## config.mk

```make
export PLATFORM = ihp-sg13g2
export DESIGN_NAME = cskip_mw_add_seq
export DESIGN_NICKNAME = d
export VERILOG_FILES = /design/src/rtl/cskip_mw_add_seq.sv
export SDC_FILE = /design/constraint.sdc
export NUM_CORES = 1
export LEC_CHECK = 0
export BUFFER_PORTS_ARGS = -buffer_cell sg13g2_buf_2
export CAP_MARGIN = 20
export CORE_MARGIN = 30
export CORE_UTILIZATION = 45
export DETAILED_ROUTE_END_ITERATION = 12
export GPL_TIMING_DRIVEN = 0
export PLACE_DENSITY = 0.79
export SYNTH_ARGS = -nofsm -noshare
export SYNTH_HDL_FRONTEND = slang
export SYNTH_SLANG_ARGS = --single-unit
```

## constraint.sdc

```tcl
create_clock -name clk -period 5.49 [get_ports clk]
set_clock_uncertainty 0.05 [all_clocks]
set_input_delay 0.8235 -clock clk [delete_from_list [all_inputs] [get_ports clk]]
set_output_delay 0.8235 -clock clk [all_outputs]
set_load 0.01 [all_outputs]
```

## src/rtl/cskip_mw_add_seq.sv

```systemverilog
// Purpose: WORDS x 16-bit add with carry-in, time-sharing one 16-bit carry-skip adder.
// Latency: out_valid first high 2*WORDS cycles after the accept edge (two adder passes per slice).
// Backpressure: holds DONE with sum/cout stable until out_ready; in_ready low while busy.
//
// Ports:
//   clk, rst_n          - clock, asynchronous active-low reset
//   in_valid / in_ready - request handshake; a, b, cin sampled on the accept edge
//   out_valid/out_ready - result handshake; sum = (a+b+cin)[N-1:0], cout = bit N

module cskip_mw_add_seq #(
    parameter int WORDS = 4
) (
    input  logic                 clk,
    input  logic                 rst_n,
    input  logic                 in_valid,
    output logic                 in_ready,
    input  logic [16*WORDS-1:0]  a,
    input  logic [16*WORDS-1:0]  b,
    input  logic                 cin,
    output logic                 out_valid,
    input  logic                 out_ready,
    output logic [16*WORDS-1:0]  sum,
    output logic                 cout
);
    localparam int N = 16 * WORDS;
    localparam logic [3:0] LAST = 4'(WORDS - 1);

    typedef enum logic [1:0] {IDLE, ADD, INC, DONE} state_t;

    state_t        state, state_nxt;
    logic [N-1:0]  a_r, b_r;
    logic [3:0]    idx;
    logic [15:0]   p;
    logic          c1;
    logic          c_run;

    logic [15:0]   add_a, add_b, add_sum;
    logic          add_cout;

    CSkipA16 u_add (add_sum, add_cout, add_a, add_b);

    always_ff @(posedge clk or negedge rst_n) begin
        if (!rst_n) state <= IDLE;
        else        state <= state_nxt;
    end

    always_comb begin
        state_nxt = state;
        in_ready  = 1'b0;
        out_valid = 1'b0;
        add_a     = 16'h0;
        add_b     = 16'h0;
        case (state)
            IDLE: begin
                in_ready = 1'b1;
                if (in_valid) state_nxt = ADD;
            end
            ADD: begin
                add_a     = a_r[16*idx +: 16];
                add_b     = b_r[16*idx +: 16];
                state_nxt = INC;
            end
            INC: begin
                // Second pass folds the running carry into the slice; it runs
                // even when c_run is 0 so latency never depends on data.
                add_a     = p;
                add_b     = {15'b0, c_run};
                state_nxt = (idx == LAST) ? DONE : ADD;
            end
            DONE: begin
                out_valid = 1'b1;
                if (out_ready) state_nxt = IDLE;
            end
            default: state_nxt = IDLE;
        endcase
    end

    always_ff @(posedge clk or negedge rst_n) begin
        if (!rst_n) begin
            a_r   <= '0;
            b_r   <= '0;
            idx   <= 4'd0;
            p     <= 16'h0;
            c1    <= 1'b0;
            c_run <= 1'b0;
            sum   <= '0;
            cout  <= 1'b0;
        end else begin
            case (state)
                IDLE: begin
                    if (in_valid) begin
                        a_r   <= a;
                        b_r   <= b;
                        c_run <= cin;
                        idx   <= 4'd0;
                    end
                end
                ADD: begin
                    p  <= add_sum;
                    c1 <= add_cout;
                end
                INC: begin
                    // c1 and the increment carry are mutually exclusive, so
                    // their OR is the exact carry out of this slice.
                    sum[16*idx +: 16] <= add_sum;
                    c_run             <= c1 | add_cout;
                    if (idx == LAST) cout <= c1 | add_cout;
                    else             idx  <= idx + 4'd1;
                end
                default: ;
            endcase
        end
    end
endmodule

// 16-bit carry-skip adder, four 4-bit ripple blocks. A block whose bits all
// propagate passes its carry-in straight through instead of waiting on the ripple.
// Combinational, no carry-in port.
module CSkipA16 (
    output logic [15:0] sum,
    output logic        cout,
    input  logic [15:0] a,
    input  logic [15:0] b
);
    logic [15:0] pg;
    logic [15:0] gg;
    logic        blk_c;
    logic        rc;

    assign pg = a ^ b;
    assign gg = a & b;

    always_comb begin
        sum   = 16'h0;
        blk_c = 1'b0;
        rc    = 1'b0;
        for (int k = 0; k < 4; k++) begin
            rc = blk_c;
            for (int j = 0; j < 4; j++) begin
                sum[4*k+j] = pg[4*k+j] ^ rc;
                rc         = gg[4*k+j] | (pg[4*k+j] & rc);
            end
            blk_c = (&pg[4*k +: 4]) ? blk_c : rc;
        end
        cout = blk_c;
    end
endmodule
```

==> results of run 1 <==
metrics by stage:
| step | cell area (um2) | setup slack, ps |
|---|---|---|
| floorplan | 19300 | 3340 |
| global placement | 21100 | 1750 |
| detailed placement | 21700 | 1840 |
| CTS | 23100 | 1820 |
| global route | 23100 | 1610 |
| finish | 23100 | 1840 |
worst max-delay path: cells and delay by family (launching register included):
kind	cells	cell delay, ps
buf+inv	8	1890
compound gates	4	560
mux	1	390
xor+xnor	1	240
flops	1	210
simple gates	1	170
cells in the final DEF, fill, tap and decap left out, types with 2 or more instances in the layout:
cell type  instances
dfrbpq_1         217
buf_2            201
mux2_1           133
buf_1            130
nand2_1          112
o21ai_1           94
mux4_1            37
buf_16            32
xor2_1            22
xnor2_1           22
and2_1            20
nand3_1           18
inv_1             16
a21o_1            16
buf_8             15
nor2_1            15
a21oi_1           14
nand2b_1          11
a22oi_1           11
or2_1             10
a221oi_1           9
nor3_1             8
nor2b_1            7
and3_1             7
nor2b_2            3
nand4_1            3
buf_4              3
nand2_2            3
and4_1             2
a21oi_2            2
worst max-delay path by stage:
stage          startpoint      end  slack [ps]  cells after the start
3_5_place_dp       idx[1]  sum[31]        1840                     15
6_report           idx[1]  sum[31]        1840                     15
3_3_place_gp        rst_n  sum[57]        1750                      1
5_1_grt            idx[1]  sum[31]        1610                     15
2_1_floorplan      idx[1]    c_run        3340                     14
4_1_cts            idx[1]  sum[31]        1820                     15
cell type report:
| type | count | share of cell area [%] |
|---|---|---|
| clock buffer | 34 | 6.19 |
| clock inverter | 1 | 0.0235 |
| sequential | 217 | 45.9 |
| inverter | 15 | 0.353 |
| buffer | 62 | 3.25 |
| timing repair buffer | 285 | 10.5 |
| multi-input combinational | 585 | 33.8 |
power by group through the flow:
stage	logic (mW)	clock network [mW]	registers (mW)
finish	2.55	1.29	3.40
global route	2.75	1.35	3.45
CTS	2.55	1.29	3.40
detailed placement	2.54	0	3.41
global placement	2.39	0	3.41
floorplan	1.73	0	3.34
logic make-up (layout without fill, tap and decap cells):
kind of cell,after synthesis,in the layout
simple gates,225,225
mux,170,170
xor+xnor,44,44
compound gates,146,146
buf+inv,77,397
flops,217,217
flip-flops by register name, summed over array words and instances (netlist names):
signal  cells
a_r        64
b_r        64
sum        64
p          16
idx         4
state       2
c1          1
c_run       1
cout        1
routing by layer:
layer / GRT usage (%) / part of all wire [%] / wire, um
Metal5: 0 / 0.052 / 26
Metal4: 0.263 / 3.2 / 1590
Metal3: 15.1 / 48 / 23900
Metal2: 20.7 / 49 / 24100
==> flow_summary.yaml, run 1 <==
run_status:
  run_status: "completed"
global_routing:
  overflow: 0
  antenna_found_initial: 0
  grt_usage_pct: 8.86
  grt_first_pass_wirelength_mm: 70.5
  grt_pass1_vias: 8417
  grt_max_degree: 9
pwr:
  total_power_mw: 7.25
  power.leakage_nw: 1360
  combPwrFrac_pct: 35.2
  p_seq_share_pct: 47.0
  internal-power_mw: 5.20
  clockPowerShare_pct: 17.8
  power.switching_mw: 2.05
  ir_drop_mv: 8.29
  p_per_area_mw_per_mm2: 313
  p_sw_share_pct: 28.2
synthesis:
  syn_nets: 1012
  ys_types: 36
  syn_area_mm2: 0.0193
  synthSimpleGateAreaFrac_pct: 9.81
  synth_cells: 879
  synthTopCellsByArea: "dfrbpq_1 55%, mux2_1 13%, mux4_1 7.3%"
  muxShareOfSynthArea_pct: 19.8
  seq_area_frac_synth_pct: 55.1
  synth-xor-area-share_pct: 3.31
  synth_commonest_cells: "217 x dfrbpq_1, 133 x mux2_1, 112 x nand2_1"
  avgSynthCellArea_um2: 21.9
  synth_top_area_share_pct: 55.1
  synth_comb_area_leader: "multiplexers"
  yosysMostFrequentCell: "dfrbpq_1"
  ys_ff_latch: 217
  yosysTopAreaCell: "dfrbpq_1"
  synth_flop_cell: "dfrbpq_1"
  yosys_warnings: 1
  synth_compound_area_share_pct: 7.58
timing:
  slew_headroom_pct: 79.4
  hold_violations: 0
  hold_ws_ps: 228
  drv_fanout: 0
  setup_violations: 0
  min_period_ps: 3650
  fin_crit_sh_pct: 66.6
  max_freq_mhz: 274
  report.final.slew_viol_count: 0
  rsz0062_at_grt: "false"
  setup-tns-final_ps: 0
  tightest_slew_ps: 517
floorplanning:
  ios: 200
  die_h_um: 267
  tapCellCount: 0
  initial_core_util_pct: 45.8
  dieArea_mm2: 0.0713
  coreArea_mm2: 0.0421
  die_width_um: 267
  row_count: 54
worst_setup_path:
  slowest_stage: "buf_1"
  cp_max_fo: 8
  startpoint_type: "flip-flop"
  crit_chain: "buf_16, buf_16, buf_1, buf_8, buf_1, buf_1, buf_1, mux4_1, a21o_1, nor4_1, a221oi_1, buf_2, a21oi_2, xnor2_1, o21ai_1"
  endpoint_kind: "flip-flop"
  cp.arrival_ps: 3780
  reg2reg_depth: 15
  cp.required_ps: 5620
  timing.rr.start: "idx[1]"
  cpPeakStageDelay_ps: 460
  crit_path_frequent_cell: "buf_1"
  timing.rr.end: "sum[31]"
  path_class: "flip-flop to flip-flop"
  ff2ff_setup_slack_ps: 1840
place:
  dpl.hpwl_mm: 40.2
  finalWeightedCongestion: 0.576
  io_buffer_count: 199
  dp.cells: 1164
clocking:
  cts_buffers: 33
  cts_resized: 0
  cts_htree_levels: 2
  cts-hold-fix-buffers: 0
  cts_tree: "done"
  clk_latency_ps: 310
  clk_path_buf_depth: 3
  clkSinkCount: 217
  cts_root_buf: "buf_8"
  clk_pin_slew_worst_paths_ps: 30
  post-cts-setup-buffers: 0
routing:
  drtIter0Drc: 428
  drt-total-wl_mm: 49.5
  vias_per_cell: 6.74
  detail_route.wl_per_cell_um: 41.3
  drc: 0
  dr.pass1.iters: 5
  num_vias: 8087
  ant_nets: 0
job:
  maxCapViolations: 0
layout:
  final_nets: 1332
  syn_to_final_growth_pct: 20.1
  multiInputGateArea_mm2: 0.00782
  n_fill_cell: 2188
  drive_above_1_share_pct: 21.8
  stdcell_count: 1199
  seqCellArea_mm2: 0.0106
  diodes: 0
  fin_util_pct: 54.9
hold_path:
  holdPathEnd: "sum[42]"
  hold-path-cell-count: 2
  min_from: "sum[42]"
  hp-class: "flip-flop to flip-flop"
No activity file was read; power rests on OpenSTA's default activity.
==> run 2, diff against run 1 <==
--- a/config.mk
+++ b/config.mk
@@ -5,13 +5,14 @@
 export SDC_FILE = /design/constraint.sdc
 export NUM_CORES = 1
 export LEC_CHECK = 0
+export ABC_AREA = 1
 export BUFFER_PORTS_ARGS = -buffer_cell sg13g2_buf_2
 export CAP_MARGIN = 20
 export CORE_MARGIN = 30
 export CORE_UTILIZATION = 45
 export DETAILED_ROUTE_END_ITERATION = 12
 export GPL_TIMING_DRIVEN = 0
-export PLACE_DENSITY = 0.79
+export PLACE_DENSITY = 0.82
 export SYNTH_ARGS = -nofsm -noshare
 export SYNTH_HDL_FRONTEND = slang
 export SYNTH_SLANG_ARGS = --single-unit
==> constraint.sdc (replaced) <==
create_clock -name clk -period 3.1 [get_ports clk]
set_clock_uncertainty 0.05 [all_clocks]
set_input_delay 0.465 -clock clk [delete_from_list [all_inputs] [get_ports clk]]
set_output_delay 0.465 -clock clk [all_outputs]
set_load 0.01 [all_outputs]
==> flow_summary.yaml, run 2 <==
run_status:
  run_status: "completed"
timing:
  slew_headroom_pct: 85.8
  tightest_slew_ps: 357
  drv_fanout: 0
  report.final.slew_viol_count: 0
  fin_crit_sh_pct: 94.1
  min_period_ps: 2920
  hold_ws_ps: 236
  hold_violations: 0
  setup-tns-final_ps: 0
  setup_violations: 0
  max_freq_mhz: 343
worst_setup_path:
  cpPeakStageDelay_ps: 320
  cp.depth: 31
  timing.rr.end: "c_run"
  reg2reg_depth: 31
  startpoint: "idx[0]"
  path_class: "flip-flop to flip-flop"
  startpoint_type: "flip-flop"
  endpoint: "c_run"
  endpoint_kind: "flip-flop"
  cp_max_fo: 8
  cp.arrival_ps: 3050
  timing.rr.start: "idx[0]"
  critical_path_buf_inv_count: 7
  crit_path_frequent_cell: "nand2_2"
  slowest_stage: "a221oi_1"
  path_delay_family: "simple AND/OR/NAND/NOR gates"
  cp.required_ps: 3230
  ff2ff_setup_slack_ps: 180
synthesis:
  synth_cells: 945
  ys_ff_latch: 217
  yosysMostFrequentCell: "dfrbpq_1"
  synth_top_area_share_pct: 59.1
  synth_flop_cell: "dfrbpq_1"
  synthTopCellsByArea: "dfrbpq_1 59%, mux2_1 10%, a21oi_1 6.3%"
  seq_area_frac_synth_pct: 59.1
  yosysTopAreaCell: "dfrbpq_1"
  syn_area_mm2: 0.0180
  syn_nets: 1078
  ys_types: 31
  avgSynthCellArea_um2: 19.0
  yosys_warnings: 1
  synth_commonest_cells: "217 x dfrbpq_1, 147 x nor2_1, 125 x a21oi_1"
layout:
  post-route-cell-area_mm2: 0.0219
  final_common_cell: "dfrbpq_1"
  drive_above_1_share_pct: 24.2
  syn_to_final_growth_pct: 21.9
  diodes: 0
  final_cell_mix: "217 x dfrbpq_1, 209 x buf_2, 147 x nor2_1"
  top_regs: "a_r x64, b_r x64, sum x64"
  final_nets: 1404
pwr:
  ir_drop_mv: 15.7
  power.leakage_nw: 1240
  p_per_area_mw_per_mm2: 562
floorplanning:
  ios: 200
  tapCellCount: 0
  die_h_um: 260
  initial_core_util_pct: 45.8
  die_width_um: 260
  coreArea_mm2: 0.0392
  row_count: 52
  dieArea_mm2: 0.0676
routing:
  vias_per_cell: 6.23
  wl_metal2_mm: 23.9
  drc: 0
  num_vias: 7921
  drtIter0Drc: 395
  ant_nets: 0
  drt-total-wl_mm: 46.6
  dr.pass1.iters: 4
  routed-wl-metal3_mm: 21.1
  wl_metal4_mm: 1.66
  detail_route.wl_per_cell_um: 36.7
global_routing:
  overflow: 0
  grt_max_degree: 9
  grt_usage_pct: 8.79
  antenna_found_initial: 0
  grt_first_pass_wirelength_mm: 66.6
  grt_pass1_vias: 8319
clocking:
  clk_latency_ps: 300
  clk_path_buf_depth: 3
  cts_root_buf: "buf_8"
  clk_pin_slew_worst_paths_ps: 30
  clkSinkCount: 217
  cts_buffers: 33
  cts_tree: "done"
  cts-hold-fix-buffers: 0
  cts_htree_levels: 2
hold_path:
  hp-class: "flip-flop to flip-flop"
job:
  maxCapViolations: 0
place:
  io_buffer_count: 199
  dpl.hpwl_mm: 38.5
  finalWeightedCongestion: 0.554
  place_area_mm2: 0.0204
[run 2: how the worst min path moves through the flow]
| stage | startpoint | endpoint | slack [ps] | cells after the start |
|---|---|---|---|---|
| floorplan | a_r[10] | a_r[10] | 220 | 2 |
| global placement | a_r[10] | a_r[10] | 220 | 2 |
| detailed placement | a_r[10] | a_r[10] | 230 | 2 |
| CTS | a_r[10] | a_r[10] | 240 | 2 |
| global route | a_r[7] | a_r[7] | 260 | 2 |
| finish | a_r[10] | a_r[10] | 240 | 2 |
[run 2: area by class of cell]
class                           count  area, um2
Buffer                             54        481
Clock buffer                       34       1430
Timing Repair Buffer              291       2490
Clock inverter                      1       5.44
Inverter                           66        410
Multi-Input combinational cell    608       6490
Sequential cell                   217      10600
Fill cell                        2053      17300
[run 2: cell families after synthesis]
| family | Yosys count | synth area share, % |
|---|---|---|
| muxes | 99 | 9.98 |
| and+or+nand+nor | 278 | 12.4 |
| AOI/OAI and AO/OA | 200 | 11.0 |
| xor gates and xnor gates | 31 | 2.50 |
| DFF | 217 | 59.1 |
| buffers and inverters | 120 | 4.94 |
[run 2: per-layer routing]
metal / part of all wire [%] / vias to the layer above / track usage (%)
Metal5: 0 / - / 0
Metal4: 3.6 / 0 / 0.446
Metal3: 45 / 170 / 14.2
Metal2: 51 / 3750 / 21.2
Metal1: - / 4001 / -
[run 2: worst min-delay path, stage by stage, from the launching register on]
cell and delay, ps:
dfrbpq_1 170, inv_1 30, a21oi_1 50
[run 2: power by group]
part           switching [mW]  internal, mW
registers               0.443          5.66
logic                    2.33          1.61
clock network           0.801          1.47
total                    3.58          8.74
[run 2: what timing repair did]
action	4_1_cts	5_1_grt
pin swaps	1	5
hold endpoints to repair	0	0
gates resized for setup	2	9
setup buffers	0	3
endpoints found under the setup margin	16	22
[run 2: per-stage QoR]
| stage | util, % | instances | power [mW] | setup WS (ps) |
|---|---|---|---|---|
| floorplan | - | 945 | 8.41 | 724 |
| global placement | 50.4 | 1144 | 9.78 | -293 |
| detailed placement | 52.1 | 1233 | 10.0 | -80.4 |
| CTS | 55.8 | 1268 | 12.3 | 30.9 |
| global route | 55.9 | 1271 | 12.9 | -0.855 |
| finish | 55.9 | 1271 | 12.3 | 184 |
==> run 3, diff against run 2 <==
--- a/config.mk
+++ b/config.mk
@@ -6,13 +6,14 @@
 export NUM_CORES = 1
 export LEC_CHECK = 0
 export ABC_AREA = 1
+export ABC_CLOCK_PERIOD_IN_PS = 3100
 export BUFFER_PORTS_ARGS = -buffer_cell sg13g2_buf_2
 export CAP_MARGIN = 20
 export CORE_MARGIN = 30
 export CORE_UTILIZATION = 45
 export DETAILED_ROUTE_END_ITERATION = 12
 export GPL_TIMING_DRIVEN = 0
-export PLACE_DENSITY = 0.82
+export PLACE_DENSITY = 0.71
 export SYNTH_ARGS = -nofsm -noshare
 export SYNTH_HDL_FRONTEND = slang
 export SYNTH_SLANG_ARGS = --single-unit
==> constraint.sdc (replaced) <==
create_clock -name clk -period 3.1 [get_ports clk]
set_clock_uncertainty 0.05 [all_clocks]
set_input_delay 0.465 -clock clk [delete_from_list [all_inputs] [get_ports clk]]
set_output_delay 0.465 -clock clk [all_outputs]
set_load 0.02 [all_outputs]
==> flow_summary.yaml, run 3 (synthesized netlist as in run 2, its figures left out) <==
timing:
  report.final.slew_viol_count: 0
  drv_fanout: 0
  hold_violations: 0
  slew_headroom_pct: 83.9
  setup-tns-final_ps: 0
  min_period_ps: 2850
  rsz0062_at_grt: "false"
  setup_violations: 0
  max_freq_mhz: 350
  fin_crit_sh_pct: 92.1
  tightest_slew_ps: 403
place:
  io_buffer_count: 199
  finalWeightedCongestion: 0.549
  dp.cells: 1231
  dpl.hpwl_mm: 37.8
layout:
  top_regs: "a_r x64, b_r x64, sum x64"
  stdcell_count: 1271
  final_nets: 1404
  final_common_cell: "dfrbpq_1"
  final_cell_mix: "217 x dfrbpq_1, 208 x buf_2, 147 x nor2_1"
  drive_above_1_share_pct: 24.2
  diodes: 0
  syn_to_final_growth_pct: 22.1
  n_fill_cell: 2090
worst_setup_path:
  startpoint_type: "flip-flop"
  crit_path_frequent_cell: "nand2_2"
  cp.required_ps: 3230
  ff2ff_setup_slack_ps: 250
  slowest_stage: "dfrbpq_1"
  cp.arrival_ps: 2990
  cp_max_fo: 8
  cpPeakStageDelay_ps: 180
  endpoint_kind: "flip-flop"
  path_class: "flip-flop to flip-flop"
clocking:
  clk_path_buf_depth: 3
  clkSinkCount: 217
  clk_pin_slew_worst_paths_ps: 30
  clk_latency_ps: 300
  cts-hold-fix-buffers: 0
  cts_root_buf: "buf_8"
  cts_buffers: 33
  cts_htree_levels: 2
  cts_tree: "done"
job:
  maxCapViolations: 0
floorplanning:
  ios: 200
  die_h_um: 260
  dieArea_mm2: 0.0676
  coreArea_mm2: 0.0392
  initial_core_util_pct: 45.8
  tapCellCount: 0
  row_count: 52
  die_width_um: 260
routing:
  dr.pass1.iters: 5
  drtIter0Drc: 440
  ant_nets: 0
  detail_route.wl_per_cell_um: 36.5
  drt-total-wl_mm: 46.3
  num_vias: 7858
  drc: 0
  vias_per_cell: 6.18
global_routing:
  metal2_usage_pct: 20.9
  use_metal3_pct: 14.7
  grt_pass1_vias: 8305
  grt.busiest_layer: "Metal2"
  grt_max_degree: 9
  grt_first_pass_wirelength_mm: 66.1
  overflow: 0
  grt_usage_pct: 8.74
  antenna_found_initial: 0
  grtUsagemetal4_pct: 0
pwr:
  ir_drop_mv: 5.78
  p_per_area_mw_per_mm2: 567
  power.leakage_nw: 1240
hold_path:
  hp-class: "flip-flop to flip-flop"
run_status:
  run_status: "completed"
## run 3: worst paths after layout
path / startpoint / cells past startpoint / endpoint
worst max-delay path: idx[1] / 35 / c_run
worst min-delay path: a_r[7] / 2 / a_r[7]
worst max register to register: idx[1] / 35 / c_run
worst min register to register: a_r[7] / 2 / a_r[7]
max in group asynchronous: rst_n / 6 / sum[24]
min in group asynchronous: rst_n / 3 / p[3]
## run 3: metrics by stage
step | hold slack, ps | util (%) | setup slack [ps] | total power, mW | area (um2)
floorplan | 215 | - | 724 | 8.55 | 18000
global placement | 226 | 50.4 | -317 | 9.93 | 19800
detailed placement | 230 | 52.0 | -142 | 10.1 | 20400
CTS | 238 | 55.7 | 55.5 | 12.4 | 21900
global route | 255 | 56.0 | 0.485 | 13.0 | 22000
finish | 236 | 56.0 | 245 | 12.4 | 22000
## run 3: area by class of cell
cell class | count | area (um2) | share of cell area [%]
flip-flops and latches | 217 | 10600 | 48.4
multi-input cells | 608 | 6490 | 29.5
repair buffers | 291 | 2510 | 11.5
clock buffers | 34 | 1430 | 6.53
plain buffers | 54 | 479 | 2.18
inverters | 66 | 410 | 1.87
clock inverters | 1 | 5.44 | 0.0248
## run 3: per-layer routing
layer	routed length (um)	part of all wire (%)
Metal3	21500	46
Metal2	23800	51
Metal5	23	0.050
Metal4	949	2.0
## run 3: power by group
| part | internal (mW) | switching [mW] |
|---|---|---|
| registers | 5.66 | 0.444 |
| logic | 1.63 | 2.44 |
| clock network | 1.47 | 0.804 |
## run 3: repair_timing
action                                  4_1_cts  5_1_grt
setup buffers                                 0        5
pin swaps                                     2        4
endpoints found under the setup margin       20       19
resized for setup                             4       11
hold endpoints to repair                      0        0
## run 3: critical path, delay by kind of cell (launching register included)
family | cells | cell delay, ps
compound gates | 3 | 390
xor+xnor | 1 | 140
buf+inv | 5 | 480
flops | 1 | 180
simple gates | 26 | 1470
